**src/rtl/key_event_ctrl.sv**
```systemverilog
// rtl/key_event_ctrl.sv - debounced key sampler, round-robin event arbiter and event FIFO
// Optional auto-repeat is built when KEY_REPEAT_EN is defined.
module key_event_ctrl #(
    parameter int NKEYS    = 8,
    parameter int TICK_MAX = 29999,
    parameter int DEPTH    = 4,
    parameter int RPT_DLY  = 200,
    parameter int RPT_PER  = 40,
    localparam int CW      = $clog2(NKEYS)
) (
    input  logic             clk,
    input  logic             rst,
    input  logic [NKEYS-1:0] keys,
    output logic             evt_valid,
    output logic [CW-1:0]    evt_code,
    output logic             evt_rpt,
    input  logic             evt_ready,
    output logic             ovf,
    input  logic             ovf_clr
);
    localparam int TW = (TICK_MAX > 0) ? $clog2(TICK_MAX + 1) : 1;
    localparam int AW = $clog2(DEPTH);

    if (NKEYS < 2 || NKEYS > 16 || DEPTH < 2 || (DEPTH & (DEPTH - 1)) != 0 ||
        RPT_DLY < 1 || RPT_PER < 1) begin : g_bad_params
        $error("key_event_ctrl: parameter out of range");
    end

    logic [TW-1:0]    r_tick_cnt;
    logic [NKEYS-1:0] r_sync1, r_sync2, r_prev, r_pending;
    logic [CW-1:0]    r_rr_ptr;
    logic [CW-1:0]    r_mem_code [DEPTH];
    logic [AW-1:0]    r_wr_ptr, r_rd_ptr;
    logic [AW:0]      r_count;
    logic             r_ovf;

    logic             w_tick, w_full, w_empty, w_pop, w_push, w_found, w_push_key, w_push_rpt;
    logic [NKEYS-1:0] w_press, w_grant_vec;
    logic [CW-1:0]    w_gidx, w_rpt_code, w_push_code;

    assign w_tick  = (r_tick_cnt == TW'(TICK_MAX));
    assign w_press = w_tick ? (r_sync2 & ~r_prev) : '0;
    assign w_full  = (r_count == (AW+1)'(DEPTH));
    assign w_empty = (r_count == '0);
    assign w_pop   = !w_empty && evt_ready;

    // First pending bit at or after the round-robin pointer, wrapping.
    always_comb begin
        int j;
        j       = 0;
        w_found = 1'b0;
        w_gidx  = '0;
        for (int k = 0; k < NKEYS; k++) begin
            j = int'(r_rr_ptr) + k;
            if (j >= NKEYS) j = j - NKEYS;
            if (!w_found && r_pending[j[CW-1:0]]) begin
                w_found = 1'b1;
                w_gidx  = j[CW-1:0];
            end
        end
    end

    assign w_push_key  = w_found && !w_full;
    assign w_grant_vec = NKEYS'(w_push_key) << w_gidx;
    assign w_push      = w_push_key || w_push_rpt;
    assign w_push_code = w_push_key ? w_gidx : w_rpt_code;

    always_ff @(posedge clk) begin
        if (rst) begin
            r_tick_cnt <= '0;
            r_sync1    <= '0;
            r_sync2    <= '0;
            r_prev     <= '0;
            r_pending  <= '0;
            r_rr_ptr   <= '0;
            r_ovf      <= 1'b0;
            r_wr_ptr   <= '0;
            r_rd_ptr   <= '0;
            r_count    <= '0;
        end else begin
            r_tick_cnt <= w_tick ? '0 : r_tick_cnt + 1'b1;
            r_sync1    <= keys;
            r_sync2    <= r_sync1;
            if (w_tick) r_prev <= r_sync2;
            // A press on the bit being granted this clk re-sets it without loss.
            r_pending <= (r_pending & ~w_grant_vec) | w_press;
            if (|(w_press & r_pending & ~w_grant_vec)) r_ovf <= 1'b1;
            else if (ovf_clr)                          r_ovf <= 1'b0;
            if (w_push_key)
                r_rr_ptr <= (w_gidx == CW'(NKEYS - 1)) ? '0 : w_gidx + CW'(1);
            if (w_push) r_wr_ptr <= r_wr_ptr + 1'b1;
            if (w_pop)  r_rd_ptr <= r_rd_ptr + 1'b1;
            case ({w_push, w_pop})
                2'b10:   r_count <= r_count + 1'b1;
                2'b01:   r_count <= r_count - 1'b1;
                default: r_count <= r_count;
            endcase
        end
    end

    always_ff @(posedge clk) begin
        if (w_push) r_mem_code[r_wr_ptr] <= w_push_code;
    end

    assign evt_valid = !w_empty;
    assign evt_code  = w_empty ? '0 : r_mem_code[r_rd_ptr];
    assign ovf       = r_ovf;

`ifdef KEY_REPEAT_EN
    localparam int RMAX = (RPT_DLY > RPT_PER) ? RPT_DLY : RPT_PER;
    localparam int RW   = $clog2(RMAX + 1);

    logic          r_mem_rpt [DEPTH];
    logic [CW-1:0] r_last_idx;
    logic [RW-1:0] r_rpt_cnt;
    logic          r_rpt_first, r_rpt_act, r_rpt_req;
    logic [CW-1:0] w_low_idx;
    logic [RW-1:0] w_rpt_next, w_rpt_term;

    always_comb begin
        w_low_idx = '0;
        for (int k = NKEYS - 1; k >= 0; k--)
            if (w_press[k[CW-1:0]]) w_low_idx = k[CW-1:0];
    end

    assign w_rpt_next = r_rpt_cnt + RW'(1);
    assign w_rpt_term = r_rpt_first ? RW'(RPT_DLY) : RW'(RPT_PER);
    // Repeat request sits below every pending key and is discarded when the FIFO is full.
    assign w_push_rpt = !w_found && r_rpt_req && !w_full;
    assign w_rpt_code = r_last_idx;

    always_ff @(posedge clk) begin
        if (rst) begin
            r_last_idx  <= '0;
            r_rpt_cnt   <= '0;
            r_rpt_first <= 1'b0;
            r_rpt_act   <= 1'b0;
            r_rpt_req   <= 1'b0;
        end else begin
            if (w_push_rpt || (r_rpt_req && w_full)) r_rpt_req <= 1'b0;
            if (w_tick) begin
                if (|w_press) begin
                    r_last_idx  <= w_low_idx;
                    r_rpt_cnt   <= '0;
                    r_rpt_first <= 1'b1;
                    r_rpt_act   <= 1'b1;
                end else if (r_rpt_act && r_sync2[r_last_idx]) begin
                    if (w_rpt_next == w_rpt_term) begin
                        r_rpt_req   <= 1'b1;
                        r_rpt_cnt   <= '0;
                        r_rpt_first <= 1'b0;
                    end else begin
                        r_rpt_cnt <= w_rpt_next;
                    end
                end else begin
                    r_rpt_act <= 1'b0;
                end
            end
        end
    end

    always_ff @(posedge clk) begin
        if (w_push) r_mem_rpt[r_wr_ptr] <= w_push_rpt;
    end

    assign evt_rpt = !w_empty && r_mem_rpt[r_rd_ptr];
`else
    assign w_push_rpt = 1'b0;
    assign w_rpt_code = '0;
    assign evt_rpt    = 1'b0;
`endif
endmodule
```
**config.mk**
```make
export PLATFORM = asap7
export DESIGN_NAME = key_event_ctrl
export DESIGN_NICKNAME = d
export VERILOG_FILES = /design/src/rtl/key_event_ctrl.sv
export SDC_FILE = /design/constraint.sdc
export NUM_CORES = 1
export LEC_CHECK = 0
export BUFFER_PORTS_ARGS = -buffer_cell BUFx4_ASAP7_75t_R
export CORE_MARGIN = 1
export CORE_UTILIZATION = 45
export CORNER = TC
export CTS_CLUSTER_SIZE = 30
export DETAILED_ROUTE_END_ITERATION = 12
export SYNTH_ARGS = -nofsm -noshare
export SYNTH_HDL_FRONTEND = slang
export SYNTH_SLANG_ARGS = --single-unit
export TNS_END_PERCENT = 50
```
**constraint.sdc**
```tcl
# times in ps, capacitances in fF
create_clock -name clk -period 1120 [get_ports clk]
set_input_delay 56 -clock clk [delete_from_list [all_inputs] [get_ports clk]]
set_output_delay 56 -clock clk [all_outputs]
set_load 2 [all_outputs]
```
== Word-level counts from Yosys, hierarchy flattened ==
Memory sizes are Yosys's and may differ from the RTL's. A register that Yosys moved wholly into a read port is not among the register bits.
Index checks and enable logic that the tools add are counted.
Word-level totals
  register bits after elaboration: 58
  RAM bits: 12
  input port bits: 12
  output and inout bits: 6
  logic and storage cells: 135
  memories: 1
Cells by class
  add/sub/neg operators: 21
  $lt $le $gt $ge: 16
  eq/ne operators: 5
  shift operators: 1
  multiplexer cells: 51
  bitwise operators: 7
  reduce and logical (&&, ||, !) cells: 23
Memory list
  r_mem_code: words 4, width 3, read ports 1, clocked after Yosys merged registers in 1, wr ports 1, RTL line 32  | logic [CW-1:0] r_mem_code [DEPTH];
Operators by type and width (count)
  two-way mux 3 bit: 19
  bitwise AND 8 bit: 4
  less-than comparator 3 x 4 -> 1 bit, second input constant: 8
  >= comparator 4 bit, second input constant: 7
  subtractor 3 x 1 -> 3 bit, second input constant: 9
  binary-select mux 1 bit (select 3 bit): 8
  two-way mux 1 bit: 20
  adder 3 x 3 -> 4 bit, second input constant: 4
  inverter 8 bit: 2
  adder 15 x 1 -> 15 bit, second input constant: 1
  == test 15 bit, second input constant: 1
  logical AND 1 bit: 9
  logical NOT 1 bit: 9
  adder 3 x 2 -> 4 bit, second input constant: 2
  two-way mux 8 bit: 1
  bitwise OR 8 bit: 1
  OR reduction 8 bit: 1
  left shift 1 x 3 -> 8 bit: 1
  adder 3 x 1 -> 3 bit, second input constant: 2
  == test 3 bit, second input constant: 2
  case mux 3 bit (2 select lines): 1
  adder 2 x 1 -> 2 bit, second input constant: 2
  adder 3 x 1 -> 4 bit, second input constant: 1
  >= comparator 3 x 4 -> 1 bit, second input constant: 1
  other kinds (6): 8

== Longest topological paths before layout ==
Gate-level depths: netlist of run 1.
  depth after elaboration: 32
  mapped depth: 13
  depth with buffers taken out: 11

== Worst setup path after synthesis of run 1 ==
No wires, ideal clock.
  path kind: register -> register
  start point: reg r_rr_ptr[0]
  end point: reg r_ovf (netlist: ovf)
  library setup time: 19.9 ps
  arrival: 454.3 ps
  data required time: 1100.1 ps
  setup slack: 645.8 ps
  stages on the path, launching flop included: 14
  buffers on the path: 2
  clock period less this slack: 474.2 ps
  cell sequence: DFFHQNx1 > INVx2 > BUFx6f > OA211x2 > OR3x1 > OA21x2 > OR4x1 > OA31x2 > OA211x2 > BUFx6f > AND3x1 > OR3x1 > OAI21x1 > OA31x2
Between the ends
  longest elaborated chain between the ends: 32
  elaborated cells on any way between the ends: 84
  those cells by class: add/sub (15); order compare (8); shift (1); mux (41); bitwise (2); reduce/logical (17)
Ends and longest elaborated chain
  from (decl): RTL line 31  | logic [CW-1:0] r_rr_ptr;
  from (signal assigned): RTL line 90  | r_rr_ptr <= (w_gidx == CW'(NKEYS - 1)) ? '0 : w_gidx + CW'(1);
  branches (longest 27 deep; another with adder 3 x 1 -> 4 bit)
  left shift 1 x 3 -> 8 bit (*): RTL line 64  | assign w_grant_vec = NKEYS'(w_push_key) << w_gidx;
  inverter 8 bit (*): RTL line 87  | if (|(w_press & r_pending & ~w_grant_vec)) r_ovf <= 1'b1;
  bitwise AND 8 bit (*): RTL line 87
  OR reduction 8 bit (*): RTL line 87
  two-way mux 1 bit or nonzero test 2 bit (tied branches)
  to (signal assigned): RTL line 76  | r_ovf <= 1'b0;
  to (signal assigned): RTL line 87
  to (signal assigned): RTL line 88  | else if (ovf_clr) r_ovf <= 1'b0;
  to (decl): RTL line 35  | logic r_ovf;
Mark *: on every way between the ends. The select of a mux whose other input is x is not followed.
A chain may end at the register's enable or synchronous reset.

== Worst setup path in the final report of run 1 ==
Ends and elaborated chain as after synthesis.

==> results_dict.tcl, run 1 <==
set metrics [dict create \
    p_comb_share_pct 60.8 \
    cts.clk_slew.worst_paths_ps 25 \
    slew_violations 0 \
    pwr-share-seq_pct 25.9 \
    power.density_nw_per_um2 6923 \
    drive_gt1_share_pct 37.18 \
    grt_max_degree 40 \
    async_flop_share_pct 0 \
    clkPwrFrac_pct 13.3 \
    max_freq_mhz 1820 \
    hold_buffers 0 \
    path_delay_family "simple AND/OR/NAND/NOR gates" \
    dieArea_sq_um 179.9 \
    wire_per_inst_um 1.772 \
    cts_sinks 72 \
    p_int_mw 0.2594 \
    tightestPinTransition_ps 232.5 \
    status "finished clean" \
    routed_wl_um 989 \
    start_kind "flop" \
    die_h_um 13.41 \
    design_area_sq_um 62.80 \
    slew_headroom_pct 27.35 \
    antennaDiodeCount 0 \
    clk_latency_ps 64 \
    path_class "reg -> reg" \
    place_ws_ps 570.2 \
    core-area_sq_um 125.5 \
    hpwl_um 726.7 \
    globalRouteOverflowTotal 0 \
    viasPerCell 6.957 \
    io_pins 18 \
    place.gp.congestion 0.5580 \
    syn_inst 464 \
    ant_nets 0 \
    utilization_pct 50.02 \
    worst_path_max_delay_cell "DFFHQNx1" \
    min_path_type "in -> reg" \
    p_total_mw 0.4347 \
    setup_slack_ps 570.4 \
    grt_use_total_pct 7.118 \
    htreeDepth 3 \
    ys_seq_area_share_pct 35.81 \
    crit_arrival_ps 603 \
    num_vias 3882 \
    post_cts.repair.setup_buffers 0 \
    cts-root-buf "BUFx4" \
    synth.avg_cell_area_sq_um 0.1263 \
    final-setup-viol-count 0 \
    nFillCells 668 \
    areaGrowthSynthToFinish_pct 7.113 \
    layout_min_cycle_time_ps 549.6 \
    p_sw_share_pct 40.31 \
    cts_tree "built" \
    p_leak_nw 54.96 \
    ys_warn_count 1 \
    synth_nets 476 \
    hold_violations 0 \
    dpl_cell_area_sq_um 60.62 \
    dr.pass1.iters 4 \
    worst-path-max-fanout 18 \
    io_buffers 16 \
    die_x_um 13.41 \
    finClkSkew_ps 4.305 \
    grt_pass1_vias 3628 \
    power_switching_mw 0.1752 \
    postCtsResizedCells 0 \
    start_util_pct 46.70 \
    cp_num_buf_inv 1 \
    max-cap-violations 0 \
    numCtsBuffers 9 \
    synth_ff_type "DFFHQNx1" \
    grt_pass1_wl_mm 1.659 \
    required_ps 1174 \
    drt_iter0_drc 92 \
    ir_worst_vdd_mv 1.778 \
    multiInputGateArea_sq_um 33.48 \
    tns_ps 0 \
    synth-seq-cells 72 \
    drcViolationCount 0 \
    cts_buffer_depth 2 \
    syn-cell-area_sq_um 58.63 \
    seqCellArea_sq_um 21.00 \
    rows 41 \
    fin_crit_sh_pct 49.07 \
    synth_cell_type_count 39 \
    grt_setup_unrepaired "no" \
    path_cells "INVx2 > OA211x2 > OR3x1 > OA21x2 > OR4x1 > OR3x1 > NAND2x1 > OR4x1 > AND5x1 > AO221x1 > OA31x2" \
    cp-end-kind "flop" \
    finalNetCount 483 \
    critPathMaxStageDelay_ps 108 \
]
state kept, by name, summed over array words and instances (netlist names), 3 cells and up, named ones only:
| register | cells |
|---|---|
| r_sync1 | 8 |
| r_count | 3 |
| r_sync2 | 8 |
| r_rr_ptr | 3 |
| r_tick_cnt | 15 |
| r_mem_code | 12 |
| r_prev | 8 |
| r_pending | 8 |
synthesized netlist by cell type (2+ instances only):
master / number / area (sq um)
OA21x2: 36 / 3.674
DFFHQNx1: 72 / 21.00
AND4x1: 7 / 0.7144
INVx1: 43 / 1.881
AO31x2: 2 / 0.4666
OR2x2: 13 / 1.137
AND3x1: 21 / 1.837
OAI21x1: 12 / 1.400
OA211x2: 37 / 4.316
OR4x1: 12 / 1.225
NAND2x1: 51 / 4.461
INVx2: 2 / 0.1166
AND5x1: 2 / 0.2333
AOI21x1: 3 / 0.3499
AO21x1: 11 / 0.9623
AOI211x1: 2 / 0.3499
OR3x1: 34 / 2.974
NOR3x1: 2 / 0.3208
BUFx3: 4 / 0.3499
OR5x1: 2 / 0.2333
BUFx6f: 4 / 0.5832
XOR2x2: 3 / 0.4811
NOR2x1: 18 / 1.575
AND2x2: 31 / 2.712
BUFx2: 11 / 0.8019
OA31x2: 2 / 0.4374
XNOR2x2: 15 / 2.406
worst paths after layout:
check | slack, ps | cells past startpoint | to | from
max | 570 | 11 | ovf | r_rr_ptr[0]
min reg2reg | 46 | 1 | r_sync2[3] | r_sync1[3]
min | 15 | 2 | r_sync1[2] | keys[2]
max reg2reg | 570 | 11 | ovf | r_rr_ptr[0]
layout make-up:
type	instances	share of cell area (%)
clock buffers	14	2.833
clock inverters	2	0.6269
inverters	45	3.181
multi-input cells	325	53.31
flip-flops and latches	72	33.43
well taps	82	3.808
tie cells	1	0.06965
repair buffers	17	2.740
stage by stage:
stage | hold WS [ps] | instances
2_1_floorplan | 48.86 | 464
4_1_cts | 13.98 | 558
3_3_place_gp | 48.81 | 542
5_1_grt | 9.478 | 558
3_5_place_dp | 49.15 | 542
6_report | 14.93 | 558
power by group through the flow:
stage	combinational (mW)	clock [mW]	sequential, mW
2_1_floorplan	0.255	0	0.113
3_3_place_gp	0.263	0	0.116
3_5_place_dp	0.263	0	0.116
4_1_cts	0.264	0.0585	0.113
5_1_grt	0.277	0.0609	0.114
6_report	0.264	0.0576	0.113
layer usage:
layer	wire [um]	part of all wire (%)	up-vias	global-route usage, %
M6	0	0	0	0
M7	0	0	-	0
M4	56	5.7	24	2.051
M3	500	51	164	14.50
M5	23	2.3	0	2.538
M1	-	-	1616	-
M2	408	41	2078	15.64
cells in the final DEF, fill, tap and decap left out, types with 3 or more instances in the layout:
cell type  instances
XOR2x2             3
XNOR2x2           15
BUFx4             25
OA21x2            36
AO21x1            11
AND4x1             7
AND3x1            21
OR2x2             13
BUFx4f             3
OR3x1             34
OR4x1             12
OAI21x1           12
AND2x2            31
NOR2x1            18
DFFHQNx1          72
INVx1             43
NAND2x1           51
AOI21x1            3
OA211x2           37
cell families after synthesis:
kind of cell / after synthesis / share of synthesized area (%)
xor gates and xnor gates: 18 / 4.924
and+or+nand+nor: 195 / 30.19
AOI/OAI and AO/OA: 112 / 21.98
other: 1 / 0.07461
DFF: 72 / 35.81
buffers and inverters: 66 / 7.013
Note: power is estimated with default switching activity, not from simulation.
==> run 2, diff against run 1 <==
--- a/config.mk
+++ b/config.mk
@@ -5,6 +5,7 @@
 export SDC_FILE = /design/constraint.sdc
 export NUM_CORES = 1
 export LEC_CHECK = 0
+export ABC_AREA = 1
 export BUFFER_PORTS_ARGS = -buffer_cell BUFx4_ASAP7_75t_R
 export CORE_MARGIN = 1
 export CORE_UTILIZATION = 45
==> constraint.sdc (replaced) <==
# times in ps, capacitances in fF
create_clock -name clk -period 510 [get_ports clk]
set_input_delay 25.5 -clock clk [delete_from_list [all_inputs] [get_ports clk]]
set_output_delay 25.5 -clock clk [all_outputs]
set_load 2 [all_outputs]
==> run 2 against run 1 <==
  * Wire length rose by 13%
  * Die area is 9.8% higher
  * Non-clock buffer count is 31 higher
  * Hold slack worse by 9.9 ps
  * Final area increased by 17%
  * Global-route usage increased by 0.20 points
  * Count of clock-buffer cells in the layout is 1 lower
  * Sequential power increased by 110%
  * Sequential cell count did not move
  * Critical endpoint unchanged
  * Highest routed layer unchanged
==> results_dict.tcl, run 2 <==
set metrics [dict create \
    placed_cells 641 \
    cts-root-buf "BUFx4" \
    nFillCells 756 \
    cts_sinks 72 \
    largest_reg_flops 15 \
    antennaDiodeCount 0 \
    m2_usage_pct 17.08 \
    drive_gt1_share_pct 25.04 \
    hold_violations 0 \
    grtUsagem3_pct 14.41 \
    path_cells "BUFx10 > BUFx4f > NAND2x1 > XOR2x2 > INVx1 > AOI21x1 > INVx1 > AND2x4 > INVx2 > NOR2x1 > NAND3x1 > NAND2x1 > NOR2x1 > NAND2x1 > NOR2x1 > NOR2x1 > AOI21x1 > NAND2x1 > NAND3x1 > NOR2x1 > AOI21x1" \
    slew_headroom_pct 43.25 \
    cts_buffer_depth 2 \
    cp_num_buf_inv 5 \
    path_delay_family "simple AND/OR/NAND/NOR gates" \
    core-area_sq_um 142.4 \
    reg.largest.list "r_tick_cnt (15), r_mem_code (12)" \
    synthTopCellsByArea "DFFHQNx1 32%, NAND2x1 10%, NOR2x1 8.8%" \
    clk_latency_ps 65 \
    synth_ff_type "DFFHQNx1" \
    crit_arrival_ps 543 \
    synth_top_area_share_pct 32.11 \
    drcViolationCount 0 \
    viasPerCell 6.237 \
    synth_nets 555 \
    multiInputGateArea_sq_um 39.37 \
    ir_worst_vdd_mv 3.749 \
    largest-register "r_tick_cnt" \
    wl_m3_um 548 \
    power.density_nw_per_um2 14090 \
    ant_nets 0 \
    worst_path_max_delay_cell "DFFHQNx1" \
    htreeDepth 3 \
    cp-end-kind "flop" \
    io_pins 18 \
    syn_inst 543 \
    final_common_cell "NAND2x1" \
    dr.pass1.iters 2 \
    routed_wl_mm 1.115 \
    synth_cell_type_count 34 \
    ys_seq_area_share_pct 32.11 \
    m4_length_um 64 \
    finalNetCount 598 \
    min_path_type "in -> reg" \
    rows 44 \
    place.gp.congestion 0.5400 \
    synth-seq-cells 72 \
    drt_iter0_drc 104 \
    hold_ws_ps 5.008 \
    grt_max_degree 28 \
    utilization_pct 51.41 \
    die_x_um 14.05 \
    path_class "reg -> reg" \
    tightestPinTransition_ps 181.6 \
    seqCellArea_sq_um 21.00 \
    async_flop_share_pct 0 \
    layout_min_cycle_time_ps 492.6 \
    wire_per_inst_um 1.642 \
    num_vias 4235 \
    start_kind "flop" \
    worst-path-max-fanout 26 \
    m2_length_um 485 \
    synth_top_area_cell "DFFHQNx1" \
    fin_crit_sh_pct 96.59 \
    max_freq_mhz 2030 \
    grt_pass1_vias 4001 \
    cp_common_cell "NOR2x1" \
    start_util_pct 45.92 \
    finClkSkew_ps 4.440 \
    synthTopCellsByCount "76 x NAND2x1, 72 x DFFHQNx1, 68 x INVx1, 66 x NOR2x1, 42 x AOI21x1" \
    io_buffers 16 \
    die_h_um 14.05 \
    yosysMostFrequentCell "NAND2x1" \
    areaGrowthSynthToFinish_pct 11.97 \
    grt_use_m4_pct 2.347 \
    critPathMaxStageDelay_ps 56 \
    grt_use_total_pct 7.320 \
    globalRouteOverflowTotal 0 \
    fin_cells 679 \
    max-cap-violations 0 \
    grt_pass1_wl_mm 1.849 \
    synth.avg_cell_area_sq_um 0.1204 \
    syn-cell-area_sq_um 65.39 \
    required_ps 560 \
    slew_violations 0 \
    p_leak_nw 62.66 \
    final-setup-viol-count 0 \
    busiest_layer "M2" \
    p_total_mw 1.032 \
    hpwl_um 893.8 \
    dieArea_sq_um 197.5 \
    cts.clk_slew.worst_paths_ps 23 \
    cts_tree "built" \
    numCtsBuffers 9 \
    status "finished clean" \
    ys_warn_count 1 \
    final_cell_mix "75 x NAND2x1, 72 x DFFHQNx1, 68 x INVx1" \
]
==> run 2: worst paths after layout <==
check         startpoint  cells after the start          to  slack, ps
min reg2reg   r_sync1[5]                      1  r_sync2[5]         47
min              keys[5]                      3  r_sync1[5]          5
max reg2reg  r_rr_ptr[0]                     21         ovf         17
max          r_rr_ptr[0]                     21         ovf         17
==> run 2: area by class of cell <==
cell class              count  share of cell area, %
repair buffers             48                  6.014
multi-input cells         380                  53.76
clock inverters             3                 0.6770
inverters                  74                  4.620
tie cells                   1                0.05974
clock buffers              13                  2.688
flip-flops and latches     72                  28.67
well taps                  88                  3.505
==> run 2: power breakdown <==
group | internal [mW] | switching, mW | total, mW
Combinational | 0.248 | 0.401 | 0.649
Sequential | 0.217 | 0.0224 | 0.240
Clock | 0.0790 | 0.0633 | 0.142
Total | 0.545 | 0.487 | 1.03
==> run 2: through the flow <==
step           TNS [ps]  setup WS, ps  cell area [sq um]
3_5_place_dp          0         11.21              68.89
5_1_grt         -0.6434       -0.6434              73.22
6_report              0         17.40              73.22
2_1_floorplan         0         45.32              65.39
4_1_cts               0         9.139              72.01
3_3_place_gp          0         15.05              68.89
==> run 2: worst reg2reg max path, delay by kind of cell, from the launching register on <==
family          cells  stage delay (ps)
flops               1               56
simple gates       12              224
xor+xnor            1               36
compound gates      3               52
buf+inv             5              111
==> run 2: cells by family after synthesis <==
logic type	share of synthesized area (%)
and+or+nand+nor	36.23
xor gates and xnor gates	1.472
DFF	32.11
AOI/OAI and AO/OA	22.41
buffers and inverters	7.715
other	0.06689
==> run 2: layer usage <==
layer / vias up / share of wire [%]
M2: 2259 / 43
M1: 1834 / -
M7: - / 0
M5: 0 / 1.6
M6: 0 / 0
M4: 16 / 5.7
M3: 126 / 49
==> run 2: repair_timing <==
| action | CTS | global route |
|---|---|---|
| endpoints found under the setup margin | 0 | 16 |
| hold buffers | 9 | 7 |
| hold endpoints to repair | 20 | 7 |
| setup buffers | 0 | 6 |
| gates resized for setup | 0 | 5 |
==> run 3, diff against run 2 <==
--- a/config.mk
+++ b/config.mk
@@ -12,6 +12,7 @@
 export CORNER = TC
 export CTS_CLUSTER_SIZE = 30
 export DETAILED_ROUTE_END_ITERATION = 12
+export PLACE_DENSITY_LB_ADDON = 0.15
 export SYNTH_ARGS = -nofsm -noshare
 export SYNTH_HDL_FRONTEND = slang
 export SYNTH_SLANG_ARGS = --single-unit
==> run 3 against run 2 <==
  * Fmax up 0.41%
  * Sequential share of layout area down 0.46 points
  * Global-route usage down 0.15 points
  * Clock skew down 0.15 ps
  * Clock power down 8%
  * Utilization up 0.84 points
==> results_dict.tcl, run 3 (synthesis gave the netlist of run 2 again) <==
set metrics [dict create \
    antennaDiodeCount 0 \
    ant_nets 0 \
    required_ps 561 \
    cp_num_buf_inv 3 \
    dr.pass1.iters 3 \
    status "finished clean" \
    final_common_cell "NAND2x1" \
    m4_length_um 73 \
    critPathMaxStageDelay_ps 67 \
    drt_iter0_drc 66 \
    p_leak_nw 64.73 \
    worst_path_max_delay_cell "DFFHQNx1" \
    place_ws_ps 3.194 \
    viasPerCell 6.254 \
    fin_crit_sh_pct 96.19 \
    finClkSkew_ps 4.290 \
    globalRouteOverflowTotal 0 \
    grt_pass1_vias 3941 \
    grt_max_degree 31 \
    hold_ws_ps 12.73 \
    path_class "reg -> reg" \
    dpl_cell_area_sq_um 68.95 \
    min_path_type "in -> reg" \
    cp-end-kind "flop" \
    tightestPinTransition_ps 181.7 \
    slew_violations 0 \
    place.gp.congestion 0.5609 \
    final-setup-viol-count 0 \
    final_cell_mix "74 x NAND2x1, 72 x DFFHQNx1, 68 x INVx1" \
    cts_buffer_depth 2 \
    hpwl_um 855.2 \
    setup_slack_ps 19.42 \
    slew_headroom_pct 43.23 \
    grt_use_total_pct 7.167 \
    finalNetCount 615 \
    core-area_sq_um 142.4 \
    crit_arrival_ps 541 \
    io_buffers 16 \
    fin_cells 696 \
    io_pins 18 \
    layout_min_cycle_time_ps 490.6 \
    start_util_pct 45.92 \
    reg.largest.list "r_tick_cnt (15), r_mem_code (12)" \
    num_vias 4353 \
    wire_per_inst_um 1.632 \
    placed_cells 641 \
    largest_reg_flops 15 \
    drive_gt1_share_pct 27.47 \
    die_x_um 14.05 \
    cts.clk_slew.worst_paths_ps 23 \
    design_area_sq_um 74.42 \
    numCtsBuffers 9 \
    dieArea_sq_um 197.5 \
    grt_pass1_wl_mm 1.816 \
    cts_tree "built" \
    path_cells "BUFx10 > BUFx3 > OR2x2 > AOI21x1 > OAI21x1 > NAND2x1 > NOR3x2 > NAND3x2 > NOR2x2 > NAND2x2 > OAI21x1 > BUFx3 > OR3x1 > NAND2x1 > OA21x2" \
    die_h_um 14.05 \
    largest-register "r_tick_cnt" \
    rows 44 \
    htreeDepth 3 \
    power.density_nw_per_um2 14170 \
    hold_violations 0 \
    areaGrowthSynthToFinish_pct 13.80 \
    cts_sinks 72 \
    max_freq_mhz 2038 \
    m2_length_um 479 \
    cts-root-buf "BUFx4" \
    worst-path-max-fanout 7 \
    max-cap-violations 0 \
    path_delay_family "simple AND/OR/NAND/NOR gates" \
    start_kind "flop" \
    drcViolationCount 0 \
    clk_latency_ps 64 \
    wl_m3_um 567 \
    ir_worst_vdd_mv 4.067 \
    routed_wl_mm 1.136 \
]
run 3: cell count changes in the layout (fill, tap and decap cells not counted), moves of 2 or more:
| cell | previous run | this run |
|---|---|---|
| BUFx10 | 4 | 2 |
| BUFx2 | 16 | 18 |
| BUFx3 | 13 | 28 |
| BUFx4 | 25 | 27 |
| INVx5 | 2 | 0 |
| INVx6 | 0 | 2 |
run 3: cell type report:
cell class	instances	area, sq um
tap	88	2.566
tie	1	0.04374
clock inverter	2	0.1895
timing repair buffer	65	5.876
fill	763	68.00
multi-input combinational	380	39.48
inverter	74	3.397
clock buffer	14	1.866
sequential	72	21.00
run 3: final timing paths:
path                     from  slack, ps                to  cells past startpoint
setup / recovery  r_rr_ptr[0]         19  r_mem_code[3][2]                     15
hold / removal        ovf_clr         13               ovf                      6
setup reg to reg  r_rr_ptr[0]         19  r_mem_code[3][2]                     15
hold reg to reg    r_sync1[4]         47        r_sync2[4]                      1
run 3: report_power, final:
part           total (mW)  switching (mW)  internal, mW  leakage (nW)
sequential          0.240          0.0229         0.218          16.1
combinational       0.684           0.412         0.272          46.0
clock               0.130          0.0592        0.0704          2.67
total                1.05           0.494         0.560          64.7
run 3: timing repair:
action | 4_1_cts | 5_1_grt
setup buffers | 0 | 20
hold buffers | 9 | 8
endpoints found under the setup margin | 0 | 17
endpoints found under the hold margin | 19 | 8
resized for setup | 0 | 6
run 3: worst min-delay path, stage by stage:
cell	delay, ps
BUFx4	19
NOR2x1	10
AOI21x1	9
NAND2x1	8
NOR2x1	11
AOI21x1	9
run 3: through the flow:
step / power [mW] / utilization [%] / TNS, ps
5_1_grt: 1.100 / 52.25 / -0.7980
3_3_place_gp: 0.8664 / 48.41 / 0
3_5_place_dp: 0.8683 / 48.41 / 0
2_1_floorplan: 0.8046 / - / 0
6_report: 1.054 / 52.25 / 0
4_1_cts: 0.9973 / 50.32 / 0
run 3: layer usage:
metal  track usage, %  vias to the layer above  share of wire, %
M6                  0                        0                 0
M1                  -                     1868                 -
M3              14.38                      133                50
M4              2.509                       12               6.4
M5              1.584                        0               1.3
M7                  0                        -                 0
M2              16.35                     2340                42
